<file path="src/rtl/fm_i2s_tx.sv">
// Stereo I2S transmitter: buffers L/R sample pairs in a small FIFO and serialises
// each pair into a 2*SLOT_WIDTH-bit I2S frame. Optional macro FM_I2S_HOLD_LAST_EN.
module fm_i2s_tx #(
    parameter int DATA_WIDTH = 10,
    parameter int SLOT_WIDTH = 16,
    parameter int SCLK_DIV   = 8,
    parameter int FIFO_AW    = 2
) (
    input  logic                  clk,
    input  logic                  reset_n,
    input  logic [DATA_WIDTH-1:0] in_left,
    input  logic [DATA_WIDTH-1:0] in_right,
    input  logic                  in_valid,
    output logic                  i2s_bclk,
    output logic                  i2s_lrck,
    output logic                  i2s_sdata,
    output logic                  fifo_full,
    output logic                  overflow,
    output logic                  underflow
);

    localparam int FRAME_BITS = 2 * SLOT_WIDTH;
    localparam int BIT_W      = $clog2(FRAME_BITS);
    localparam int DIV_W      = $clog2(SCLK_DIV);
    localparam int DEPTH      = 1 << FIFO_AW;
    localparam int CNT_W      = FIFO_AW + 1;

    logic [DIV_W-1:0]        div_cnt;
    logic [BIT_W-1:0]        bit_cnt;
    logic [BIT_W-1:0]        next_bit;
    logic [SLOT_WIDTH-1:0]   slot_left;
    logic [SLOT_WIDTH-1:0]   slot_right;
    logic [SLOT_WIDTH-1:0]   frame_left;
    logic [SLOT_WIDTH-1:0]   frame_right;
    logic [FRAME_BITS-1:0]   frame_word;
    logic [2*DATA_WIDTH-1:0] mem [DEPTH];
    logic [FIFO_AW-1:0]      wr_ptr;
    logic [FIFO_AW-1:0]      rd_ptr;
    logic [CNT_W-1:0]        count;
    logic                    div_tc;
    logic                    fall_event;
    logic                    frame_start;
    logic                    fifo_empty;
    logic                    push;
    logic                    pop;
    logic                    drop;
    logic                    sdata_next;
    logic                    lrck_next;

    // Samples are left-justified in the slot with zero padding below the LSB.
    function automatic logic [SLOT_WIDTH-1:0] to_slot(input logic [DATA_WIDTH-1:0] s);
        logic [SLOT_WIDTH-1:0] w;
        w = '0;
        w[SLOT_WIDTH-1 -: DATA_WIDTH] = s;
        return w;
    endfunction

    assign div_tc      = (div_cnt == DIV_W'(SCLK_DIV - 1));
    assign fall_event  = div_tc && i2s_bclk;
    assign next_bit    = (bit_cnt == BIT_W'(FRAME_BITS - 1)) ? '0 : bit_cnt + BIT_W'(1);
    assign frame_start = fall_event && (next_bit == '0);
    assign fifo_empty  = (count == '0);
    assign fifo_full   = (count == CNT_W'(DEPTH));
    assign pop         = frame_start && !fifo_empty;
    assign push        = in_valid && (!fifo_full || pop);
    assign drop        = in_valid && fifo_full && !pop;

    // At frame start the freshly loaded pair must already feed the MSB of this update.
    always_comb begin
        frame_left  = slot_left;
        frame_right = slot_right;
        if (frame_start) begin
            if (pop) begin
                frame_left  = to_slot(mem[rd_ptr][2*DATA_WIDTH-1:DATA_WIDTH]);
                frame_right = to_slot(mem[rd_ptr][DATA_WIDTH-1:0]);
            end else begin
`ifdef FM_I2S_HOLD_LAST_EN
                frame_left  = slot_left;
                frame_right = slot_right;
`else
                frame_left  = '0;
                frame_right = '0;
`endif
            end
        end
        frame_word = {frame_left, frame_right};
        sdata_next = frame_word[BIT_W'(FRAME_BITS - 1) - next_bit];
        lrck_next  = (next_bit >= BIT_W'(SLOT_WIDTH - 1)) && (next_bit <= BIT_W'(FRAME_BITS - 2));
    end

    always_ff @(posedge clk) begin
        if (!reset_n) begin
            div_cnt    <= '0;
            bit_cnt    <= BIT_W'(FRAME_BITS - 1);
            i2s_bclk   <= 1'b0;
            i2s_lrck   <= 1'b0;
            i2s_sdata  <= 1'b0;
            slot_left  <= '0;
            slot_right <= '0;
            underflow  <= 1'b0;
            overflow   <= 1'b0;
            wr_ptr     <= '0;
            rd_ptr     <= '0;
            count      <= '0;
        end else begin
            div_cnt   <= div_tc ? '0 : div_cnt + DIV_W'(1);
            underflow <= frame_start && fifo_empty;
            if (div_tc) begin
                i2s_bclk <= ~i2s_bclk;
            end
            if (fall_event) begin
                bit_cnt    <= next_bit;
                i2s_sdata  <= sdata_next;
                i2s_lrck   <= lrck_next;
                slot_left  <= frame_left;
                slot_right <= frame_right;
            end
            if (drop) begin
                overflow <= 1'b1;
            end
            if (push) begin
                wr_ptr <= wr_ptr + FIFO_AW'(1);
            end
            if (pop) begin
                rd_ptr <= rd_ptr + FIFO_AW'(1);
            end
            case ({push, pop})
                2'b10:   count <= count + CNT_W'(1);
                2'b01:   count <= count - CNT_W'(1);
                default: count <= count;
            endcase
        end
    end

    // Storage needs no reset: the pointers define what is valid.
    always_ff @(posedge clk) begin
        if (reset_n && push) begin
            mem[wr_ptr] <= {in_left, in_right};
        end
    end

endmodule

</file>
<file path="config.mk">
export PLATFORM = ihp-sg13g2
export DESIGN_NAME = fm_i2s_tx
export DESIGN_NICKNAME = d
export VERILOG_FILES = /design/src/rtl/fm_i2s_tx.sv
export SDC_FILE = /design/constraint.sdc
export NUM_CORES = 1
export LEC_CHECK = 0
export ABC_AREA = 1
export BUFFER_PORTS_ARGS = -buffer_cell sg13g2_buf_2
export CAP_MARGIN = 10
export CORE_AREA = 24 24 177 180
export CTS_CLUSTER_DIAMETER = 40
export DETAILED_ROUTE_END_ITERATION = 16
export DIE_AREA = 0 0 201 204
export HOLD_SLACK_MARGIN = 0.12
export PLACE_DENSITY_LB_ADDON = 0.3
export SETUP_SLACK_MARGIN = 0.1
export SLEW_MARGIN = 20
export SYNTH_ARGS = -nofsm -noshare
export SYNTH_HDL_FRONTEND = slang
export SYNTH_SLANG_ARGS = --single-unit
</file>
<file path="constraint.sdc">
create_clock -name clk -period 1.35 [get_ports clk]
set_input_delay 0.2025 -clock clk [delete_from_list [all_inputs] [get_ports clk]]
set_output_delay 0.2025 -clock clk [all_outputs]
set_load 0.01 [all_outputs]
</file>
==> results of run 1 <==
## routing by layer
metal   GRT usage  vias up  part of all wire
Metal1          -     2999                 -
Metal2      0.187     2427              0.54
Metal3      0.120      110              0.42
Metal4    0.00181        2             0.034
Metal5          0        -           0.00053
## cell usage in the layout (no fill, tap or decap)
cell type	count
sg13g2_nand2b_1	5
sg13g2_dfrbpq_2	2
sg13g2_nor2b_1	12
sg13g2_xnor2_1	3
sg13g2_dlygate4sd3_1	22
sg13g2_nand2_2	28
sg13g2_a22oi_1	19
sg13g2_nand3_1	24
sg13g2_nor2_2	9
sg13g2_nor2_1	47
sg13g2_nor3_2	9
sg13g2_dfrbpq_1	132
sg13g2_nor2b_2	8
sg13g2_a21oi_1	48
sg13g2_inv_2	2
sg13g2_and3_1	9
sg13g2_tiehi	134
sg13g2_o21ai_1	111
sg13g2_buf_1	64
sg13g2_inv_4	1
sg13g2_and2_1	7
sg13g2_buf_8	62
sg13g2_nand2_1	126
sg13g2_buf_16	36
sg13g2_inv_1	71
sg13g2_nor3_1	13
sg13g2_buf_4	9
sg13g2_buf_2	44
## power breakdown
group	total, mW	internal (mW)	switching (mW)
registers	6.41	6.19	0.224
logic	0.936	0.446	0.490
clock network	5.00	3.52	1.48
## stage by stage
| stage | hold WS [ns] | instance area, µm² | utilization | TNS [ns] | setup slack [ns] |
|---|---|---|---|---|---|
| after floorplan | 0.246 | 12500 | - | 0 | 0.0409 |
| after global placement | 0.271 | 13500 | 0.585 | -0.0255 | -0.0255 |
| after detailed placement | 0.271 | 13500 | 0.585 | -0.142 | -0.0505 |
| after CTS | 0.148 | 16100 | 0.697 | -0.00892 | -0.00892 |
| after global routing | 0.160 | 16700 | 0.722 | -4.75 | -0.136 |
| final | 0.157 | 16700 | 0.722 | -0.0334 | -0.0315 |
## registers in the layout, indices dropped and copies added, names as in the netlist, 2 cells and up, named ones only
register	flops
mem	80
slot_left	16
slot_right	16
bit_cnt	5
count	3
div_cnt	3
rd_ptr	2
wr_ptr	2
## area by class of cell
cell class | count | share of cell area
repair buffers | 188 | 0.177
multi-input cells | 478 | 0.256
tie cells | 134 | 0.0583
clock inverters | 6 | 0.00196
inverters | 68 | 0.0227
flip-flops and latches | 134 | 0.394
clock buffers | 49 | 0.0902
## worst paths after layout
path | end | from | cells past startpoint
setup / recovery | i2s_sdata$_SDFFE_PN0P_ | bit_cnt[2]$_SDFFE_PN1P_ | 13
hold / removal | underflow$_SDFF_PN0_ | reset_n | 3
setup reg to reg | i2s_sdata$_SDFFE_PN0P_ | bit_cnt[2]$_SDFFE_PN1P_ | 13
hold reg to reg | slot_right[3]$_SDFFE_PN0P_ | slot_right[3]$_SDFFE_PN0P_ | 1
## logic make-up (layout without fill, tap and decap cells)
group,after synthesis,in the layout,share of synthesized area
and+or+nand+nor,297,297,0.209
DFF,134,134,0.571
xor gates and xnor gates,3,3,0.00379
other,1,134,0.000631
buffers and inverters,111,311,0.0720
AOI/OAI and AO/OA,178,178,0.143
## timing repair
action,CTS,global route
resized for setup,64,69
endpoints found under the setup margin,77,94
hold endpoints to repair,85,0
pin swaps,7,21
setup buffers,12,8
hold buffers,22,0
## worst max-delay path: cells and delay by family (launching register included)
family          cells  cell delay [ns]
compound gates      1             0.08
buf+inv             1             0.13
flops               1             0.18
simple gates       11             0.87
==> flow_summary.toml, run 1 <==
[logic_synthesis]
synth.avg_cell_area_um2 = 15.9
synthCells = 724
post_synth_instance_area_um2 = 11500
yosys.area.top_type = "sg13g2_dfrbpq_1"
synth.most_common_cell = "sg13g2_nand2_1"
netlist.area_leader.share = 0.571
flip_flop_and_latch_count_after_synthesis = 134
ys_dominant_reg_cell = "sg13g2_dfrbpq_1"
synth_sequential_area_ratio = 0.571
synth.area.top_cells = "sg13g2_dfrbpq_1, sg13g2_nand2_1, sg13g2_o21ai_1"
synthTopCellsByCount = "sg13g2_nand2_1, sg13g2_dfrbpq_1, sg13g2_o21ai_1"
synthesis.yosys.warnings = 1
post_synth_num_cell_types = 23

[cts]
tritoncts_clock_tree = "done"
cts_max_level = 5
tritoncts.num_buffers = 49
clk_path_buf_depth = 3
clock_sink_count = 134
clock_tree.root_cell = "sg13g2_buf_8"
insertion_delay_to_the_later_sink_of_the_worst_skew_pair_ns = 0.37
path_clk_slew_ns = 0.02

[cells_and_area]
final-instance-count-excl-fill = 1057
antenna-diode-count = 0
register_area_um2 = 6570
drive_above_1_share = 0.199
multiInputGateArea_um2 = 4270
syn_to_final_growth_pct = 45.0
fillerInstances = 987
final_nets = 1076

[sta]
timing_max_transition_violations_final = 0
finalWorstSetupSlack_ns = -0.0315
max_freq_mhz = 724
fin_crit_sh = 1.02
rsz0062_at_grt = "true"
worst_clock_skew_ns = 0.00862
slew_at_the_pin_closest_to_its_max_slew_limit_ns = 0.248
hold_viol = 0
drv_fanout = 1
worst_slew_margin_rel = 0.901
timing.final.setup_violations = 3
min_period_ns = 1.38

[routing]
first_drt_iteration_drcs = 282
drt_pre_antenna_iters = 4
vias_per_cell = 5.24
wirelength_metal2_um = 12400
metal4_length_um = 773
detail_route.wl_per_cell_um = 21.5
metal3WireLength_um = 9580
routed-via-count = 5538
drc = 0
drt.antenna.violating_nets = 0
postRouteWirelength_um = 22700

[outcome]
failed_checks = "fanout limit, setup timing"
outcome = "complete, but fails checks"

[global_routing]
initial_antenna_violation_count = 0
grt_pass1_wl_um = 35700
grt_start_max_net_pins = 17
number_of_global_route_vias_before_repair = 5687
grt_remaining_overflow = 0
overall_track_demand_over_capacity_in_global_routing = 0.0755

[placed_design]
hpwlAfterDp_um = 15500
placed_cells_incl_taps = 960
gpl.final_weighted_congestion = 0.479
count_of_buffers_inserted_at_the_top_level_ports = 28

[critical_path]
crit_path_start_kind = "flip-flop"
criticalPathCategory = "flip-flop to flip-flop"
crit_fanout = 8
cpMostUsedCell = "sg13g2_nand2_1"
worst_setup_ep_type = "flip-flop"
setup.reg_to_reg.worst_slack_ns = -0.03
cp_data_arrival_time_ns = 1.63
worst-endpoint-required_ns = 1.60
worst_path_largest_cell_delay_ns = 0.18
cp_cell_sequence = "nand2_2 > nor3_2 > nand2_2 > nor2b_2 > buf_8 > a21oi_1 > nor2_1 > nor3_2 > nand2_1 > nand3_1 > nand3_1 > nand2_1 > nand2_1"
cpMaxStageDelayCell = "sg13g2_dfrbpq_1"

[power_and_ir_drop]
report.power.total_mw = 12.3
power.density_cell_area_nw_per_um2 = 741
p_leak_nw = 552
ir_worst_vdd_v = 0.0133

[floorplan]
die-height_um = 204
initial_core_util = 0.498
placementRows = 40
die_width_um = 201
fp.coreArea_um2 = 23100
taps = 0
ioPinCount = 29
die_area_um2 = 41000

[run]
cap_violations = 0

[hold_path]
hp-class = "input pin to flip-flop"
Power figures use the tool's default switching activity.
==> inputs of run 2 (changes only) <==
--- a/config.mk
+++ b/config.mk
@@ -13,7 +13,7 @@
 export DETAILED_ROUTE_END_ITERATION = 16
 export DIE_AREA = 0 0 201 204
 export HOLD_SLACK_MARGIN = 0.12
-export PLACE_DENSITY_LB_ADDON = 0.3
+export PLACE_DENSITY_LB_ADDON = 0.25
 export SETUP_SLACK_MARGIN = 0.1
 export SLEW_MARGIN = 20
 export SYNTH_ARGS = -nofsm -noshare
==> flow_summary.toml, run 2 (synthesis results as in run 1) <==
[placed_design]
placed_area_um2 = 13300
placed_cells_incl_taps = 955
hpwlAfterDp_um = 15800
dp_slack_ns = -0.0963
gpl.final_weighted_congestion = 0.474
count_of_buffers_inserted_at_the_top_level_ports = 28

[cells_and_area]
design_area_um2 = 16400
drive_above_1_share = 0.166
antenna-diode-count = 0
final_cell_mix = "sg13g2_nand2_1, sg13g2_tiehi, sg13g2_dfrbpq_1"
reg.largest.list = "mem: 80 flops, slot_left: 16 flops, slot_right: 16 flops"
syn_to_final_growth_pct = 42.4
final-instance-count-excl-fill = 1048
max_flop_register = "mem"
final_nets = 1067
mostFrequentLayoutCell = "sg13g2_nand2_1"
max_reg_flops = 80

[power_and_ir_drop]
report.power.total_mw = 12.3
ir_worst_vdd_v = 0.0150
power.share.combinational = 0.075
p_leak_nw = 559
power.density_cell_area_nw_per_um2 = 753
net-switching-power_mw = 2.19
intPower_mw = 10.1
clkPwrFrac = 0.405
sequential_share_of_power = 0.520
fraction_of_power_spent_switching_nets = 0.178

[cts]
path_clk_slew_ns = 0.03
clk_path_buf_depth = 3
clock_tree.root_cell = "sg13g2_buf_8"
tritoncts.num_buffers = 49
tritoncts_clock_tree = "done"
clock_sink_count = 134
cts_max_level = 5
insertion_delay_to_the_later_sink_of_the_worst_skew_pair_ns = 0.37

[global_routing]
grt_start_max_net_pins = 17
gr-max-usage-layer = "Metal2"
number_of_global_route_vias_before_repair = 5753
gr-usage-metal3 = 0.116
grt_pass1_wl_um = 37000
overall_track_demand_over_capacity_in_global_routing = 0.0776
grt_remaining_overflow = 0
groute.layer.metal4.usage = 0.000746
initial_antenna_violation_count = 0
global_routing_metal2_resource_utilization = 0.203

[critical_path]
setup.reg_to_reg.worst_slack_ns = -0.13
crit_path_start_kind = "flip-flop"
crit_fanout = 8
crit-reg2reg-capture = "i2s_sdata$_SDFFE_PN0P_"
cp_cell_sequence = "nand2_2 > nor3_2 > nand2_2 > buf_8 > nor2b_2 > buf_8 > nand2_1 > o21ai_1 > nand2_1 > nand3_1 > nand3_1 > nand3_1 > nand2_1 > nand2_1"
cp_data_arrival_time_ns = 1.73
worst-r2r-cell-count = 14
timing.rr.start = "div_cnt[0]$_SDFF_PP0_"
worst_path_largest_cell_delay_ns = 0.19
setup_crit_start = "div_cnt[0]$_SDFF_PP0_"
cpMostUsedCell = "sg13g2_nand2_1"
cpMaxStageDelayCell = "sg13g2_dfrbpq_2"
worst-endpoint-required_ns = 1.60
criticalPathCategory = "flip-flop to flip-flop"
worst_setup_ep_type = "flip-flop"

[floorplan]
taps = 0
initial_core_util = 0.498
placementRows = 40
ioPinCount = 29
die-height_um = 204
die_area_um2 = 41000
fp.coreArea_um2 = 23100
die_width_um = 201

[sta]
rsz0062_at_grt = "true"
timing_max_transition_violations_final = 0
worst_clock_skew_ns = 0.00890
slew_at_the_pin_closest_to_its_max_slew_limit_ns = 0.341
timing.final.setup_violations = 85
max_freq_mhz = 674
min_period_ns = 1.48
drv_fanout = 1
worst_slew_margin_rel = 0.864
finalWorstSetupSlack_ns = -0.134
hold_viol = 0
timing.setup.tns_ns = -5.38
fin_crit_sh = 1.10

[run]
cap_violations = 0

[routing]
postRouteWirelength_um = 23100
routed-via-count = 5715
drt.antenna.violating_nets = 0
metal3WireLength_um = 9200
metal4_length_um = 1010
first_drt_iteration_drcs = 319
vias_per_cell = 5.45
drt_pre_antenna_iters = 5
drc = 0
wirelength_metal2_um = 12900
detail_route.wl_per_cell_um = 22.0

[hold_path]
hp-class = "flip-flop to flip-flop"
hold_path_startpoint = "slot_left[2]$_SDFFE_PN0P_"
hold-path-endpoint = "slot_left[2]$_SDFFE_PN0P_"
holdPathStages = 2

[outcome]
failed_checks = "fanout limit, setup timing"
outcome = "complete, but fails checks"
==> run 2: changes by cell type in the layout (fill, tap and decap cells not counted), moves of 5 or more <==
cell / delta
sg13g2_nand2_1: +16
sg13g2_buf_1: +5
sg13g2_nor2_2: -6
sg13g2_buf_8: -11
sg13g2_buf_4: -5
sg13g2_nor2_1: +6
sg13g2_nand2_2: -16
==> run 2: critical path: cells and delay by family (launching register included) <==
kind            cells  cell delay (ns)
compound gates      1             0.09
buf+inv             2             0.22
simple gates       11             0.86
flops               1             0.19
==> run 2: cell type report <==
class / instances / area [µm²]
clock buffer: 49 / 1500
clock inverter: 6 / 32.7
fill: 1029 / 6700
inverter: 68 / 377
multi-input combinational: 478 / 4180
sequential: 134 / 6570
tie: 134 / 973
timing repair buffer: 179 / 2740
==> run 2: worst max path at each step <==
stage	to	slack (ns)
CTS	i2s_sdata$_SDFFE_PN0P_	-0.05
global placement	i2s_sdata$_SDFFE_PN0P_	-0.03
floorplan	i2s_sdata$_SDFFE_PN0P_	0.04
finish	i2s_sdata$_SDFFE_PN0P_	-0.13
global route	i2s_sdata$_SDFFE_PN0P_	-0.27
detailed placement	i2s_sdata$_SDFFE_PN0P_	-0.1
==> run 2: routing by layer <==
metal,vias up,part of all wire
Metal1,2988,-
Metal2,2557,0.56
Metal3,170,0.40
Metal4,0,0.044
Metal5,-,0
==> run 2: per-stage QoR <==
step	hold WS, ns	util
final	0.281	0.710
after detailed placement	0.276	0.578
after floorplan	0.246	-
after global routing	0.288	0.710
after CTS	0.284	0.686
after global placement	0.276	0.578
==> run 2: what timing repair did <==
item / in CTS / in global routing
resized for setup: 53 / 50
endpoints found under the setup margin: 88 / 101
cloned: 0 / 0
pin swaps: 12 / 21
hold buffers: 22 / 0
setup buffers: 7 / 9
endpoints found under the hold margin: 86 / 0
==> run 2: power groups by stage <==
stage	clock network (mW)	logic, mW	registers, mW
finish	5.00	0.925	6.40
global placement	0	0.723	6.42
detailed placement	0	0.755	6.43
floorplan	0	0.557	6.36
global route	5.25	1.04	6.45
CTS	5.02	0.837	6.40
==> inputs of run 3 (changes only) <==
==> constraint.sdc (replaced) <==
create_clock -name clk -period 1.87 [get_ports clk]
set_input_delay 0.2805 -clock clk [delete_from_list [all_inputs] [get_ports clk]]
set_output_delay 0.2805 -clock clk [all_outputs]
set_load 0.01 [all_outputs]
==> flow_summary.toml, run 3 (synthesis results as in run 1) <==
[global_routing]
overall_track_demand_over_capacity_in_global_routing = 0.0700
grt_start_max_net_pins = 17
grt_pass1_wl_um = 33500
grt_remaining_overflow = 0
initial_antenna_violation_count = 0
number_of_global_route_vias_before_repair = 5363

[sta]
max_freq_mhz = 614
hold_viol = 0
timing.setup.tns_ns = 0
worst_slew_margin_rel = 0.851
timing.final.setup_violations = 0
slew_at_the_pin_closest_to_its_max_slew_limit_ns = 0.372
min_period_ns = 1.63
fin_crit_sh = 0.871
rsz0062_at_grt = "false"
worst_clock_skew_ns = 0.00638
drv_fanout = 1
timing_max_transition_violations_final = 0

[critical_path]
crit_path_start_kind = "flip-flop"
worst-r2r-cell-count = 15
worst-endpoint-required_ns = 2.12
setup_crit_start = "bit_cnt[2]$_SDFFE_PN1P_"
cp_data_arrival_time_ns = 1.88
worst_setup_ep_type = "flip-flop"
crit_fanout = 8
timing.rr.start = "bit_cnt[2]$_SDFFE_PN1P_"
criticalPathCategory = "flip-flop to flip-flop"

[cells_and_area]
mostFrequentLayoutCell = "sg13g2_nand2_1"
fillerInstances = 1210
max_reg_flops = 80
final-instance-count-excl-fill = 969
antenna-diode-count = 0
syn_to_final_growth_pct = 25.0
drive_above_1_share = 0.108
reg.largest.list = "mem: 80 flops, slot_left: 16 flops, slot_right: 16 flops"
final_cell_mix = "sg13g2_nand2_1, sg13g2_dfrbpq_1, sg13g2_tiehi"
final_nets = 988
max_flop_register = "mem"

[power_and_ir_drop]
p_leak_nw = 625
net-switching-power_mw = 1.51
ir_worst_vdd_v = 0.0173
power.share.combinational = 0.062
clkPwrFrac = 0.409
intPower_mw = 7.22
sequential_share_of_power = 0.529
power.density_cell_area_nw_per_um2 = 607
fraction_of_power_spent_switching_nets = 0.173

[cts]
tritoncts_clock_tree = "done"
clock_tree.root_cell = "sg13g2_buf_8"
ctsHoldBuffers = 0
tritoncts.num_buffers = 49
clock_sink_count = 134
path_clk_slew_ns = 0.02
insertion_delay_to_the_later_sink_of_the_worst_skew_pair_ns = 0.37
clk_path_buf_depth = 3
cts_max_level = 5

[placed_design]
count_of_buffers_inserted_at_the_top_level_ports = 28
gpl.final_weighted_congestion = 0.469
placed_cells_incl_taps = 911
hpwlAfterDp_um = 15600

[hold_path]
hp-class = "input pin to flip-flop"
holdPathStages = 3
hold_path_startpoint = "in_valid"

[run]
cap_violations = 0

[outcome]
failed_checks = "fanout limit"
outcome = "complete, but fails checks"

[routing]
drc = 0
vias_per_cell = 5.43
postRouteWirelength_um = 20900
drt_pre_antenna_iters = 4
wirelength_metal2_um = 11200
metal4_length_um = 766
first_drt_iteration_drcs = 310
metal3WireLength_um = 8940
drt.antenna.violating_nets = 0
detail_route.wl_per_cell_um = 21.6
routed-via-count = 5265

[floorplan]
die_area_um2 = 41000
initial_core_util = 0.498
ioPinCount = 29
die_width_um = 201
die-height_um = 204
taps = 0
placementRows = 40
fp.coreArea_um2 = 23100
==> run 3: cell types whose count changed in the layout (fill, tap and decap cells not counted), sizes merged <==
cell / before / now
dlygate4sd3: 22 / 0
buf: 206 / 149
==> run 3: final timing paths <==
kind	endpoint	slack, ns
worst min-delay path	overflow$_SDFFE_PN0P_	0.14
worst min register to register	slot_left[4]$_SDFFE_PN0P_	0.29
worst max-delay path	i2s_sdata$_SDFFE_PN0P_	0.24
worst max register to register	i2s_sdata$_SDFFE_PN0P_	0.24
==> run 3: area by class of cell <==
| class | instances | area [µm²] | share of cell area |
|---|---|---|---|
| Clock inverter | 6 | 32.7 | 0.00227 |
| Multi-Input combinational cell | 478 | 4100 | 0.285 |
| Timing Repair Buffer | 100 | 826 | 0.0574 |
| Tie cell | 134 | 973 | 0.0677 |
| Sequential cell | 134 | 6560 | 0.457 |
| Inverter | 68 | 372 | 0.0259 |
| Clock buffer | 49 | 1500 | 0.105 |
==> run 3: metal layers <==
metal	track usage	part of all wire
Metal2	0.176	0.54
Metal3	0.108	0.43
Metal4	0.00288	0.037
Metal5	0	0.00029
==> run 3: per-stage QoR <==
stage | utilization | power (mW) | area, µm² | hold WS (ns) | setup slack [ns]
2_1_floorplan | - | 5.00 | 12500 | 0.246 | 0.536
3_3_place_gp | 0.555 | 5.14 | 12800 | 0.255 | 0.310
3_5_place_dp | 0.555 | 5.17 | 12800 | 0.280 | 0.216
4_1_cts | 0.621 | 8.76 | 14300 | 0.129 | 0.153
5_1_grt | 0.623 | 9.02 | 14400 | 0.129 | 0.109
6_report | 0.623 | 8.73 | 14400 | 0.145 | 0.241
==> run 3: critical path, cell delays in order (launching register included) <==
cell and delay (ns):
sg13g2_dfrbpq_1 0.22, sg13g2_nand2_1 0.12, sg13g2_nor3_2 0.14, sg13g2_nand2_2 0.09, sg13g2_buf_4 0.10, sg13g2_buf_1 0.11, sg13g2_inv_2 0.09, sg13g2_nor2b_1 0.05
sg13g2_a21oi_1 0.13, sg13g2_nor2_1 0.06, sg13g2_nor3_1 0.09, sg13g2_nand2_1 0.07, sg13g2_nand3_1 0.05, sg13g2_nand3_1 0.09, sg13g2_nand2_1 0.06, sg13g2_nand2_1 0.04
==> run 3: power groups by stage <==
stage | combinational, mW | clock, mW | sequential [mW]
after floorplan | 0.402 | 0 | 4.59
after global placement | 0.504 | 0 | 4.63
after detailed placement | 0.527 | 0 | 4.64
after CTS | 0.535 | 3.61 | 4.62
after global routing | 0.616 | 3.75 | 4.65
final | 0.542 | 3.57 | 4.62
==> run 3: what timing repair did <==
item / in CTS / in global routing
endpoints found under the setup margin: 0 / 14
resized for setup: 0 / 2
setup buffers: 0 / 3
